===== config.mk =====
export PLATFORM = ihp-sg13g2
export DESIGN_NAME = pc_next_unit
export DESIGN_NICKNAME = d
export VERILOG_FILES = /design/src/rtl/pc_next_unit_pkg.sv /design/src/rtl/pc_target_calc.sv /design/src/rtl/pc_next_unit.sv
export SDC_FILE = /design/constraint.sdc
export NUM_CORES = 1
export LEC_CHECK = 0
export BUFFER_PORTS_ARGS = -buffer_cell sg13g2_buf_2
export CAP_MARGIN = 15
export CORE_MARGIN = 22
export CORE_UTILIZATION = 35
export CTS_BUF_LIST = sg13g2_buf_2
export DETAILED_ROUTE_END_ITERATION = 16
export HOLD_SLACK_MARGIN = 0.1
export SYNTH_ARGS = -nofsm -noshare
export SYNTH_HDL_FRONTEND = slang
export SYNTH_SLANG_ARGS = --single-unit

===== constraint.sdc =====
create_clock -name clk -period 5.69 [get_ports clk]
set_clock_uncertainty 0.1 [all_clocks]
set_input_delay 1.138 -clock clk [delete_from_list [all_inputs] [get_ports clk]]
set_output_delay 1.138 -clock clk [all_outputs]
set_load 0.02 [all_outputs]

===== src/rtl/pc_next_unit_pkg.sv =====
// rtl/pc_next_unit_pkg.sv - shared fetch-unit types and constants
package pc_next_unit_pkg;

  // Fetch FSM: RUN fetches normally, REDIR squashes the wrong-path instruction
  typedef enum logic {
    RUN   = 1'b0,
    REDIR = 1'b1
  } pc_state_e;

  localparam logic [31:0] RESET_PC_DEFAULT = 32'h0000_0000;

  // Every instruction occupies one 32-bit word
  localparam logic [31:0] INSN_BYTES = 32'd4;

endpackage


===== src/rtl/pc_target_calc.sv =====
// rtl/pc_target_calc.sv - redirect target selection for jumps and branches
module pc_target_calc
  import pc_next_unit_pkg::*;
(
  input  logic [31:0] dec_pc,
  input  logic [31:0] br_offset,
  input  logic        jmp_valid,
  input  logic [31:0] jmp_target,
  output logic [31:0] target
);

  logic [31:0] br_target;

  // Branch offset is in words and relative to the instruction after the branch
  assign br_target = dec_pc + INSN_BYTES + (br_offset << 2);

  // A jump wins over a branch seen in the same cycle
  assign target = jmp_valid ? jmp_target : br_target;

endmodule


===== src/rtl/pc_next_unit.sv =====
// rtl/pc_next_unit.sv - next fetch address, redirect flush and taken counter
module pc_next_unit
  import pc_next_unit_pkg::*;
#(
  parameter logic [31:0] RESET_PC = RESET_PC_DEFAULT,
  parameter int          CNT_W    = 16
) (
  input  logic             clk,
  input  logic             rst,
  input  logic             stall,
  input  logic             br_valid,
  input  logic [1:0]       bcres,
  input  logic [31:0]      br_offset,
  input  logic             jmp_valid,
  input  logic [31:0]      jmp_target,
  output logic [31:0]      pc,
  output logic [31:0]      dec_pc,
  output logic             flush,
  output logic [CNT_W-1:0] taken_cnt
);

  pc_state_e   state_q;
  pc_state_e   state_d;
  logic        redirect;
  logic [31:0] target;
  logic        bcres_unused;

  // Only the condition-true bit of the evaluator result matters here
  assign bcres_unused = bcres[1];

  pc_target_calc u_target (
    .dec_pc     (dec_pc),
    .br_offset  (br_offset),
    .jmp_valid  (jmp_valid),
    .jmp_target (jmp_target),
    .target     (target)
  );

  // Redirect requests are only honoured while running and not stalled
  assign redirect = (state_q == RUN) && !stall &&
                    (jmp_valid || (br_valid && bcres[0]));

  // Squash lasts exactly as long as the REDIR state, so it is registered
  assign flush = (state_q == REDIR);

  // FSM state register
  always_ff @(posedge clk) begin
    if (rst) begin
      state_q <= RUN;
    end else begin
      state_q <= state_d;
    end
  end

  // FSM next state: stall freezes, REDIR always lasts one advancing cycle
  always_comb begin
    state_d = state_q;
    if (!stall) begin
      case (state_q)
        RUN:     state_d = redirect ? REDIR : RUN;
        REDIR:   state_d = RUN;
        default: state_d = RUN;
      endcase
    end
  end

  // Fetch and decode addresses follow the pipeline unless stalled
  always_ff @(posedge clk) begin
    if (rst) begin
      pc     <= RESET_PC;
      dec_pc <= RESET_PC;
    end else if (!stall) begin
      pc     <= redirect ? target : pc + INSN_BYTES;
      dec_pc <= pc;
    end
  end

  // Saturating count of redirects taken
  always_ff @(posedge clk) begin
    if (rst) begin
      taken_cnt <= '0;
    end else if (redirect && (taken_cnt != {CNT_W{1'b1}})) begin
      taken_cnt <= taken_cnt + CNT_W'(1);
    end
  end

endmodule


==> summary.md, run 1 <==
| Metric | Value |
|---|---|
| Status | `finished, violations left` |
| Failing checks | `max-fanout violations` |
| Fraction of layout cells with a size suffix above 1 | `14.7%` |
| Post-CTS Setup Inserts | `0` |
| Post-synthesis cell type count | `34` |
| # Max-Cap Violations | `0` |
| Syn Inst Count | `907` |
| Post-Route Setup TNS | `0 ps` |
| Root Driver | `buf_2` |
| Vias in the first global route | `6638` |
| LEAKAGE | `1.25 uW` |
| Core Rows | `48` |
| Nets | `1200` |
| Initial Utilization | `35.4%` |
| Final Hold Fails | `0` |
| Vias per Instance | `5.76` |
| Final Cell Area | `0.0136 mm2` |
| Estimated wirelength of the detail-placed design | `23600 um` |
| R2R Setup Slk | `3180 ps` |
| Crit Path Max Fanout | `7` |
| Max stage delay on crit path | `340 ps` |
| DRC Markers | `0` |
| # Taps | `0` |
| Inst Count DP | `1110` |
| Clk sink count | `81` |
| Cell breakdown of the critical path | `buf_2 > xnor2_1 > a221oi_1 > o21ai_1 > a221oi_1 > or2_2 > nand4_1 > o21ai_1 > a22oi_1 > or3_1 > mux2_1 > o21ai_1` |
| First-pass GRT wire length | `45100 um` |
| Die area | `0.0515 mm2` |
| Hold WC Path Type | `flop to flop` |
| GRT overflow | `0` |
| Yosys warns | `1` |
| Fillers | `2175` |
| Input/output buffers | `148` |
| Post-synthesis sequential area ratio | `33.9%` |
| Pins Over Slew Limit | `0` |
| Routed len/inst | `25.6 um` |
| CTS buffer count | `17` |
| Total Wirelength | `29200 um` |
| Reg clk slew, reported paths | `80 ps` |
| Worst Path Required | `5830 ps` |
| Routed Antenna Nets | `0` |
| CP Class | `input port to flop` |
| Initial antenna violation count | `0` |
| Seq cells post-synth | `81` |
| Die height | `227 um` |
| Most numerous cell on the critical path | `o21ai_1` |
| # IOs | `152` |
| RSZ-0062 raised after global routing | `no` |
| Commonest non-fill, non-tap cell in the layout | `buf_2` |
| Crit path from | `br_offset[4]` |
| H-tree Lvls | `4` |
| R2r endpoint | `pc[31]$_SDFFE_PP0N_` |
| Post-CTS Hold Buffers | `0` |
| Core area | `0.0331 mm2` |
| Fmax | `0.320 GHz` |
| Peak VDD IR | `0.839 mV` |
| R2r startpoint | `pc[2]$_SDFFE_PP0N_` |
| Area Growth Syn to Fin | `16.1%` |
| Placed Area | `0.0134 mm2` |
| Worst hold slack | `227 ps` |
| Slew HR | `73.2%` |
| Iter 0 DRT Violations | `278` |
| Final Cycle Share | `55.0%` |
| Via Count | `6578` |
| Crit path capture | `pc[30]$_SDFFE_PP0N_` |
| Largest net degree at the start of global routing | `17` |
| # diodes | `0` |
| Mean post-synth cell area | `12.9 um2` |
| Critical-path top delay cell | `a221oi_1` |
| CP Capture Type | `flop` |
| Clock Path Buffers | `2` |
| Die Wd | `227 um` |
| CP Launch Type | `input port` |
| Total power | `1190 uW` |
| Post_cts resized | `0` |
| CTS tree | `done` |
| Pwr/cell area | `87.9 mW/mm2` |
| CP Data Arrival Time | `3270 ps` |
| Setup violators final | `0` |
| Final std cells w/o fill | `1142` |
| R2R depth | `11` |
| Fin crit period | `3130 ps` |
| DRT Pass-1 Iters | `4` |
| RePlAce Congestion | `0.540` |
| Gr usage total | `7.57%` |
| Most frequent cells in the layout | `buf_2 (165), nand2_1 (151), o21ai_1 (101)` |
| Pins over their fanout limit | `1` |
| Clock Latency Late Sink | `350 ps` |
| Post-synth design cell area | `0.0117 mm2` |
| Worst-margin pin slew | `673 ps` |
## per-stage QoR
stage | worst slack, ps | util [%]
2_1_floorplan | 2850 | -
4_1_cts | 2620 | 41.1
3_5_place_dp | 2220 | 40.3
6_report | 2560 | 41.1
5_1_grt | 2410 | 41.1
3_3_place_gp | 2240 | 40.3
## where the power goes
group / internal [uW] / switching [uW] / total (uW)
registers: 786 / 16.6 / 802
clock network: 66.3 / 141 / 208
logic: 71.6 / 112 / 184
total: 923 / 270 / 1190
## cell usage after synthesis
library cell  instances  area (um2)
nor3_1               17         154
or2_1                13         118
tiehi                 1        7.26
nor4_1                6        65.3
nor4_2                1        21.8
nand2b_1             13         118
a22oi_1              15         163
a21oi_2               1        14.5
and3_1                7        88.9
o21ai_1             101         916
nand3b_1              4        50.8
xor2_1               36         523
nor2b_1               7        63.5
or2_2                 1        10.9
buf_2                12         109
inv_1                30         163
and2_1               20         181
and4_1                6        87.1
or3_1                14         178
a21o_1               12         152
nand3_1              36         327
buf_1                62         450
buf_4                 3        43.5
dfrbpq_1             81        3970
xnor2_1              38         552
mux2_1               10         181
buf_8                 1        23.6
a221oi_1             16         232
buf_16                1        45.4
nand2_1             151        1100
a21oi_1              96         871
or4_1                 2        29.0
nand4_1               8        87.1
nor2_1               85         617
## cell families (layout without fill, tap and decap cells)
kind of cell    count (synthesis)  after routing  synth area share [%]
compound gates                241            241                  20.1
buf+inv                       109            264                  7.13
simple gates                  391            391                  28.1
other cells                     1             81                0.0620
flops                          81             81                  33.9
mux                            10             10                  1.55
xor+xnor                       74             74                  9.17
## critical path: cells and delay by family
family,cells,cell delay [ps]
AOI/OAI and AO/OA,6,1040
muxes,1,150
xor gates and xnor gates,1,160
buffers and inverters,1,100
and+or+nand+nor,3,690
## state kept, by name (all words and copies together) (netlist names)
register	cells
pc	32
taken_cnt	16
dec_pc	32
flush	1
## per-layer routing
layer | up-vias | GRT usage (%) | share of wire (%) | routed length [um]
Metal1 | 3502 | - | - | -
Metal2 | 2936 | 18.4 | 51 | 15000
Metal3 | 131 | 12.5 | 46 | 13500
Metal4 | 9 | 0 | 2.4 | 688
Metal5 | - | 0 | 0.21 | 61
## layout make-up
cell class	instances	area [um2]	area share, %
Multi-Input combinational cell	716	6900	50.8
Clock buffer	17	154	1.14
Sequential cell	81	3970	29.2
Clock inverter	15	81.6	0.601
Inverter	30	163	1.20
Timing Repair Buffer	202	1730	12.8
Tie cell	81	588	4.33
## worst min path at each step
stage	end	from	cells after the start	slack [ps]
final	taken_cnt[15]$_SDFFE_PP0P_	taken_cnt[15]$_SDFFE_PP0P_	2	230
after floorplan	taken_cnt[15]$_SDFFE_PP0P_	taken_cnt[15]$_SDFFE_PP0P_	2	250
after global routing	dec_pc[1]$_SDFFE_PP0N_	dec_pc[1]$_SDFFE_PP0N_	2	240
after detailed placement	dec_pc[1]$_SDFFE_PP0N_	dec_pc[1]$_SDFFE_PP0N_	2	210
after CTS	dec_pc[1]$_SDFFE_PP0N_	dec_pc[1]$_SDFFE_PP0N_	2	230
after global placement	dec_pc[1]$_SDFFE_PP0N_	dec_pc[1]$_SDFFE_PP0N_	2	210
Power figures use the tool's default switching activity.
==> run 2: changes to the inputs <==
clock period = 3.09 ns   (was 5.69 ns; I/O delays follow)
==> run 2 against run 1 <==
The run still ends with max-fanout violations unresolved. Routed wire length about the same. Utilization increased by 0.088 points. Global-route usage barely moved. Via count is 0.65% lower. Critical path depth did not move. Power grew 84%. Worst setup slack got worse by 2000 ps. Flip-flop and latch count unchanged. Sequential share of layout area fell by 0.062 points. Die area did not move. Final cell count increased by 0.35%. Largest cell class unchanged.
==> summary.md, run 2 (same netlist as run 1, synthesis figures left out) <==
| Metric | Value |
|---|---|
| Largest net degree at the start of global routing | `17 (unchanged)` |
| CP Capture Type | `flop` |
| CP Class | `input port to flop` |
| Final Hold Fails | `0 (unchanged)` |
| Fin crit period | `2480 ps` |
| Net Switching | `496 uW (+84%)` |
| Root Driver | `buf_2` |
| Gr usage total | `7.53% (-0.041 points)` |
| Die Wd | `227 um (unchanged)` |
| Relative contribution of sequential cells to total power | `67.2% (about the same)` |
| Via Count | `6535 (-0.65%)` |
| Hold WC Path Type | `flop to flop` |
| Switching Share | `22.6% (about the same)` |
| Clock Latency Late Sink | `360 ps (about the same)` |
| Pins over their fanout limit | `1 (unchanged)` |
| Post_cts resized | `0 (unchanged)` |
| Iter 0 DRT Violations | `363 (+31%)` |
| Most frequent cells in the layout | `buf_2 (165), nand2_1 (151), o21ai_1 (101)` |
| Final core occ | `41.1% (+0.088 points)` |
| Status | `finished, violations left` |
| H-tree Lvls | `4 (unchanged)` |
| Die height | `227 um (unchanged)` |
| Total Wirelength | `29200 um (about the same)` |
| Area Growth Syn to Fin | `16.3%` |
| Critical-path top delay cell | `a221oi_1` |
| Fillers | `2233 (+2.7%)` |
| Initial Utilization | `35.4% (unchanged)` |
| Comb pwr share | `15.4% (about the same)` |
| CP Data Arrival Time | `2630 ps (-640 ps)` |
| Pint | `1700 uW (+84%)` |
| RSZ-0062 raised after global routing | `no` |
| Initial antenna violation count | `0 (unchanged)` |
| Fraction of layout cells with a size suffix above 1 | `14.7% (-0.051 points)` |
| First-pass GRT wire length | `44800 um (-0.61%)` |
| Biggest regs | `dec_pc (32), pc (32), taken_cnt (16)` |
| Commonest non-fill, non-tap cell in the layout | `buf_2` |
| Post-Route Setup TNS | `0 ps (unchanged)` |
| Nets | `1204 (+0.33%)` |
| CP Launch Type | `input port` |
| Routed len/inst | `25.5 um (-0.33%)` |
| Clock network power share | `17.4% (about the same)` |
| Cell breakdown of the critical path | `buf_2 > xnor2_1 > a221oi_1 > o21ai_1 > a221oi_1 > or2_2 > nand4_1 > o21ai_1 > a22oi_1 > or3_1 > mux2_1 > o21ai_1` |
| LEAKAGE | `1.24 uW (-1.0%)` |
| Input/output buffers | `148 (unchanged)` |
| CTS buffer count | `17 (unchanged)` |
| Pins Over Slew Limit | `0 (unchanged)` |
| Fmax | `0.403 GHz` |
| R2R Setup Slk | `710 ps (-2470 ps)` |
| Failing checks | `max-fanout violations` |
| DRT Pass-1 Iters | `4 (unchanged)` |
| # Max-Cap Violations | `0 (unchanged)` |
| DRC Markers | `0 (unchanged)` |
| Worst hold slack | `227 ps (+0.0620 ps)` |
| # diodes | `0 (unchanged)` |
| Pwr/cell area | `161 mW/mm2 (+84%)` |
| Clk sink count | `81 (unchanged)` |
| Crit Path Max Fanout | `7 (unchanged)` |
| Vias in the first global route | `6626 (-0.18%)` |
| Max stage delay on crit path | `300 ps (-40 ps)` |
| Slew HR | `88.0% (+15 points)` |
| Core Rows | `48 (unchanged)` |
| Worst-margin pin slew | `302 ps (-371 ps)` |
| Most numerous cell on the critical path | `o21ai_1` |
| Die area | `0.0515 mm2 (unchanged)` |
| # Taps | `0 (unchanged)` |
| Post-CTS Hold Buffers | `0 (unchanged)` |
| Core area | `0.0331 mm2 (unchanged)` |
| Post-CTS Setup Inserts | `0 (unchanged)` |
| Setup violators final | `0 (unchanged)` |
| RePlAce Congestion | `0.543 (+0.52%)` |
| Estimated wirelength of the detail-placed design | `23700 um (+0.55%)` |
| Peak VDD IR | `3.69 mV (+340%)` |
| Final Cycle Share | `80.2%` |
| Worst Path Required | `3240 ps (-2590 ps)` |
| GRT overflow | `0 (unchanged)` |
| CTS tree | `done` |
| # IOs | `152 (unchanged)` |
| Clock Path Buffers | `2 (unchanged)` |
| Routed Antenna Nets | `0 (unchanged)` |
| Vias per Instance | `5.70 (-1.0%)` |
| Reg clk slew, reported paths | `80 ps (about the same)` |
-- run 2: cell types whose count changed in the layout (fill, tap and decap cells not counted), sizes merged --
| cell | change |
|---|---|
| buf | +4 |
-- run 2: per-stage QoR --
step           instances  instance area (um2)  total power, uW  worst slack, ps
3_5_place_dp        1114                13400             1850              192
3_3_place_gp        1114                13400             1840              241
2_1_floorplan        987                12300             1720              766
5_1_grt             1146                13600             2300              433
4_1_cts             1146                13600             2220              606
6_report            1146                13600             2200              611
-- run 2: cell type report --
| class | instances | area [um2] | area share (%) |
|---|---|---|---|
| clock buffer | 17 | 154 | 1.13 |
| clock inverter | 15 | 81.6 | 0.600 |
| inverter | 30 | 163 | 1.20 |
| multi-input combinational | 716 | 6900 | 50.7 |
| sequential | 81 | 3970 | 29.1 |
| tie | 81 | 588 | 4.32 |
| timing repair buffer | 206 | 1760 | 13.0 |
-- run 2: worst paths after layout --
| path | from | end | depth (start not counted) |
|---|---|---|---|
| worst max register to register | dec_pc[5]$_SDFFE_PP0N_ | pc[30]$_SDFFE_PP0N_ | 11 |
| worst min-delay path | taken_cnt[15]$_SDFFE_PP0P_ | taken_cnt[15]$_SDFFE_PP0P_ | 2 |
| worst max-delay path | br_offset[4] | pc[30]$_SDFFE_PP0N_ | 12 |
| worst min register to register | taken_cnt[15]$_SDFFE_PP0P_ | taken_cnt[15]$_SDFFE_PP0P_ | 2 |
-- run 2: power by group through the flow --
stage,logic [uW],clock network [uW],registers [uW]
floorplan,206,0,1510
global route,379,447,1480
CTS,341,404,1480
detailed placement,339,0,1510
finish,338,383,1480
global placement,335,0,1510
-- run 2: critical path, delay by kind of cell --
kind                      cells  cell delay, ps
AOI/OAI and AO/OA             6             950
and+or+nand+nor               3             650
muxes                         1             160
xor gates and xnor gates      1             150
buffers and inverters         1              90
-- run 2: routing by layer --
layer	vias up	track usage, %	routed length (um)
Metal1	3506	-	-
Metal2	2931	18.5	15300
Metal3	98	12.3	13300
Metal4	0	0.0172	537
Metal5	-	0	0
==> run 3: changes to the inputs <==
ABC_AREA = 1   (was unset)
clock period = 2.19 ns   (was 3.09 ns; I/O delays follow)
==> run 3 against run 2 <==
The flow finishes with violations (max-fanout violations, negative setup slack). Critical path type is now flop to flop. Global-route usage up 0.32 points. Largest cell class unchanged. Register-to-register slack got worse by 1400 ps. Cell area rose by 5.1%. Via count is essentially flat. Highest routed layer is now Metal5. Critical endpoint is now pc[31]$_SDFFE_PP0N_. Clock-buffer cell count is the same. First-iteration DRC count down 21%.
==> summary.md, run 3 <==
| Metric | Value |
|---|---|
| Dominant cells by area after synthesis | `dfrbpq_1 (38%), a21oi_1 (8.5%), o21ai_1 (7.0%), nand2_1 (6.1%), nor2_1 (5.7%)` |
| Vias in the first global route | `6640 (+0.21%)` |
| Routed Antenna Nets | `0 (unchanged)` |
| Commonest cells post-synth | `a21oi_1 (99), inv_1 (98), nand2_1 (89)` |
| RePlAce Congestion | `0.557 (+2.6%)` |
| Crit Path Max Fanout | `3 (-4)` |
| CP Capture Type | `flop` |
| Post-synth design cell area | `0.0106 mm2 (-9.8%)` |
| Final Cycle Share | `132%` |
| Hold Path Stages | `3 (+1)` |
| Top_reg_cell synth | `dfrbpq_1` |
| GRT overflow | `0 (unchanged)` |
| Commonest non-fill, non-tap cell in the layout | `buf_1` |
| R2r startpoint | `pc[3]$_SDFFE_PP0N_` |
| Gr usage total | `7.85% (+0.32 points)` |
| Top-count cell post-synth | `a21oi_1` |
| Most numerous cell on the critical path | `nand2_2` |
| Worst hold slack | `198 ps (-28.6 ps)` |
| Post-route setup slack | `-704 ps (-1310 ps)` |
| CTS buffer count | `17 (unchanged)` |
| Via Count | `6533 (-0.031%)` |
| Hold WC Path Type | `input port to flop` |
| Failing checks | `max-fanout violations, negative setup slack` |
| Critical-path top delay cell | `dfrbpq_2` |
| Final core occ | `48.6% (+7.4 points)` |
| # Taps | `0 (unchanged)` |
| Pwr/cell area | `240 mW/mm2 (+49%)` |
| Status | `finished, violations left` |
| R2r endpoint | `pc[31]$_SDFFE_PP0N_` |
| Setup violators final | `11 (+11)` |
| # IOs | `152 (unchanged)` |
| Area leader, netlist | `dfrbpq_1` |
| Pins over their fanout limit | `1 (unchanged)` |
| Post-synthesis sequential area ratio | `37.6% (+3.7 points)` |
| Yosys warns | `1 (unchanged)` |
| Reg clk slew, reported paths | `70 ps (about the same)` |
| Share of the synthesized area in the top cell type | `37.6% (+3.7 points)` |
| Biggest regs | `dec_pc (32), pc (32), taken_cnt (16)` |
| Core area | `0.0295 mm2 (-11%)` |
| Fmax | `0.346 GHz` |
| Seq cells post-synth | `81 (unchanged)` |
| Worst Path Required | `2320 ps (-920 ps)` |
| Clock Latency Late Sink | `370 ps (about the same)` |
| Iter 0 DRT Violations | `286 (-21%)` |
| Initial antenna violation count | `0 (unchanged)` |
| Clk sink count | `81 (unchanged)` |
| Hold path start | `jmp_target[0]` |
| Fraction of layout cells with a size suffix above 1 | `19.7% (+5.1 points)` |
| Initial Utilization | `35.8% (+0.45 points)` |
| Worst-margin pin slew | `222 ps (-79.7 ps)` |
| Most frequent cells in the layout | `buf_1 (205), buf_2 (178), inv_1 (111)` |
| # diodes | `0 (unchanged)` |
| Routed len/inst | `22.2 um (-13%)` |
| Clock Path Buffers | `2 (unchanged)` |
| CTS tree | `done` |
| Peak VDD IR | `4.24 mV (+15%)` |
| CP Launch Type | `flop` |
| Total Wirelength | `28100 um (-3.8%)` |
| Mean post-synth cell area | `12.9 um2 (about the same)` |
| Area Growth Syn to Fin | `35.5%` |
| Estimated wirelength of the detail-placed design | `21900 um (-7.8%)` |
| LEAKAGE | `0.991 uW (-20%)` |
| Vias per Instance | `5.16 (-9.6%)` |
| Die Wd | `218 um (-4.1%)` |
| DRC Markers | `0 (unchanged)` |
| Post-synthesis cell type count | `27 (-21%)` |
| Max stage delay on crit path | `210 ps (-90 ps)` |
| Root Driver | `buf_2` |
| First-pass GRT wire length | `42900 um (-4.4%)` |
| CP Class | `flop to flop` |
| RSZ-0062 raised after global routing | `yes` |
| Final Hold Fails | `0 (unchanged)` |
| # Max-Cap Violations | `0 (unchanged)` |
| H-tree Lvls | `4 (unchanged)` |
| Slew HR | `91.2% (+3.2 points)` |
| DRT Pass-1 Iters | `4 (unchanged)` |
| Pins Over Slew Limit | `0 (unchanged)` |
| Input/output buffers | `148 (unchanged)` |
| Largest net degree at the start of global routing | `17 (unchanged)` |
| Crit path from | `pc[3]$_SDFFE_PP0N_` |
| Nets | `1325 (+10%)` |
| Syn Inst Count | `818 (-9.8%)` |
| Fin crit period | `2890 ps` |
| Die area | `0.0474 mm2 (-7.9%)` |
| R2R depth | `33 (+22)` |
| CP Data Arrival Time | `3020 ps (+390 ps)` |
| Worst Hold End | `pc[0]$_SDFFE_PP0P_` |
| R2R Setup Slk | `-700 ps (-1410 ps)` |
| Die height | `218 um (-4.1%)` |
| Core Rows | `45 (-6.3%)` |
==> run 3: cell count changes after synthesis, sizes merged, moves of 17 or more <==
cell,previous run,this run
buf,79,34
inv,30,100
nand2,151,102
nor2b,7,24
nor3,17,35
o21ai,101,82
==> run 3: cell families after synthesis <==
kind of cell | after synthesis | share of synthesized area [%]
XOR/XNOR | 67 | 9.21
buffers and inverters | 134 | 7.59
AND/OR/NAND/NOR | 310 | 24.4
AO/OA/AOI/OAI | 225 | 21.2
flip-flops | 81 | 37.6
other | 1 | 0.0687
==> run 3: layout make-up <==
type                            instances  area (um2)
Clock buffer                           17         154
Clock inverter                         15        81.6
Fill cell                            1882       15200
Inverter                              100         555
Multi-Input combinational cell        602        5910
Sequential cell                        81        3980
Tie cell                               81         588
Timing Repair Buffer                  371        3040
==> run 3: report_power, final <==
| part | internal [uW] | switching (uW) |
|---|---|---|
| logic | 308 | 443 |
| clock network | 173 | 377 |
| registers | 2080 | 49.4 |
| total | 2560 | 869 |
==> run 3: layer usage <==
layer / global-route usage, % / vias up / routed length (um)
Metal5: 0 / - / 12
Metal4: 0 / 2 / 620
Metal3: 13.1 / 118 / 12700
Metal2: 18.8 / 2851 / 14800
Metal1: - / 3562 / -
==> run 3: worst max-delay path by stage <==
stage / slack (ps) / cells after the start / endpoint
3_5_place_dp: -530 / 29 / pc[31]$_SDFFE_PP0N_
5_1_grt: -920 / 33 / pc[31]$_SDFFE_PP0N_
4_1_cts: -480 / 31 / pc[31]$_SDFFE_PP0N_
6_report: -700 / 33 / pc[31]$_SDFFE_PP0N_
3_3_place_gp: -480 / 29 / pc[31]$_SDFFE_PP0N_
2_1_floorplan: -530 / 31 / pc[31]$_SDFFE_PP0N_
==> run 3: metrics by stage <==
step	total power, uW	setup WS (ps)	cells	cell area [um2]	setup TNS, ps
finish	3430	-704	1267	14300	-4840
global route	3600	-924	1267	14300	-8110
CTS	3440	-478	1249	14100	-4300
detailed placement	2910	-535	1158	13400	-5280
global placement	2890	-481	1158	13400	-4560
floorplan	2610	-532	898	11200	-2650
==> run 3: timing repair <==
| action | in CTS | in global routing |
|---|---|---|
| endpoints found under the setup margin | 10 | 32 |
| pin swaps | 12 | 24 |
| endpoints found under the hold margin | 0 | 2 |
| resized for setup | 7 | 30 |
| setup buffers | 60 | 53 |
| hold buffers | 0 | 1 |
==> run 3: worst max-delay path: cells and delay by family, from the launching register on <==
family,cells,cell delay [ps]
compound gates,2,150
xor+xnor,1,140
buf+inv,4,230
flops,1,210
simple gates,26,1940
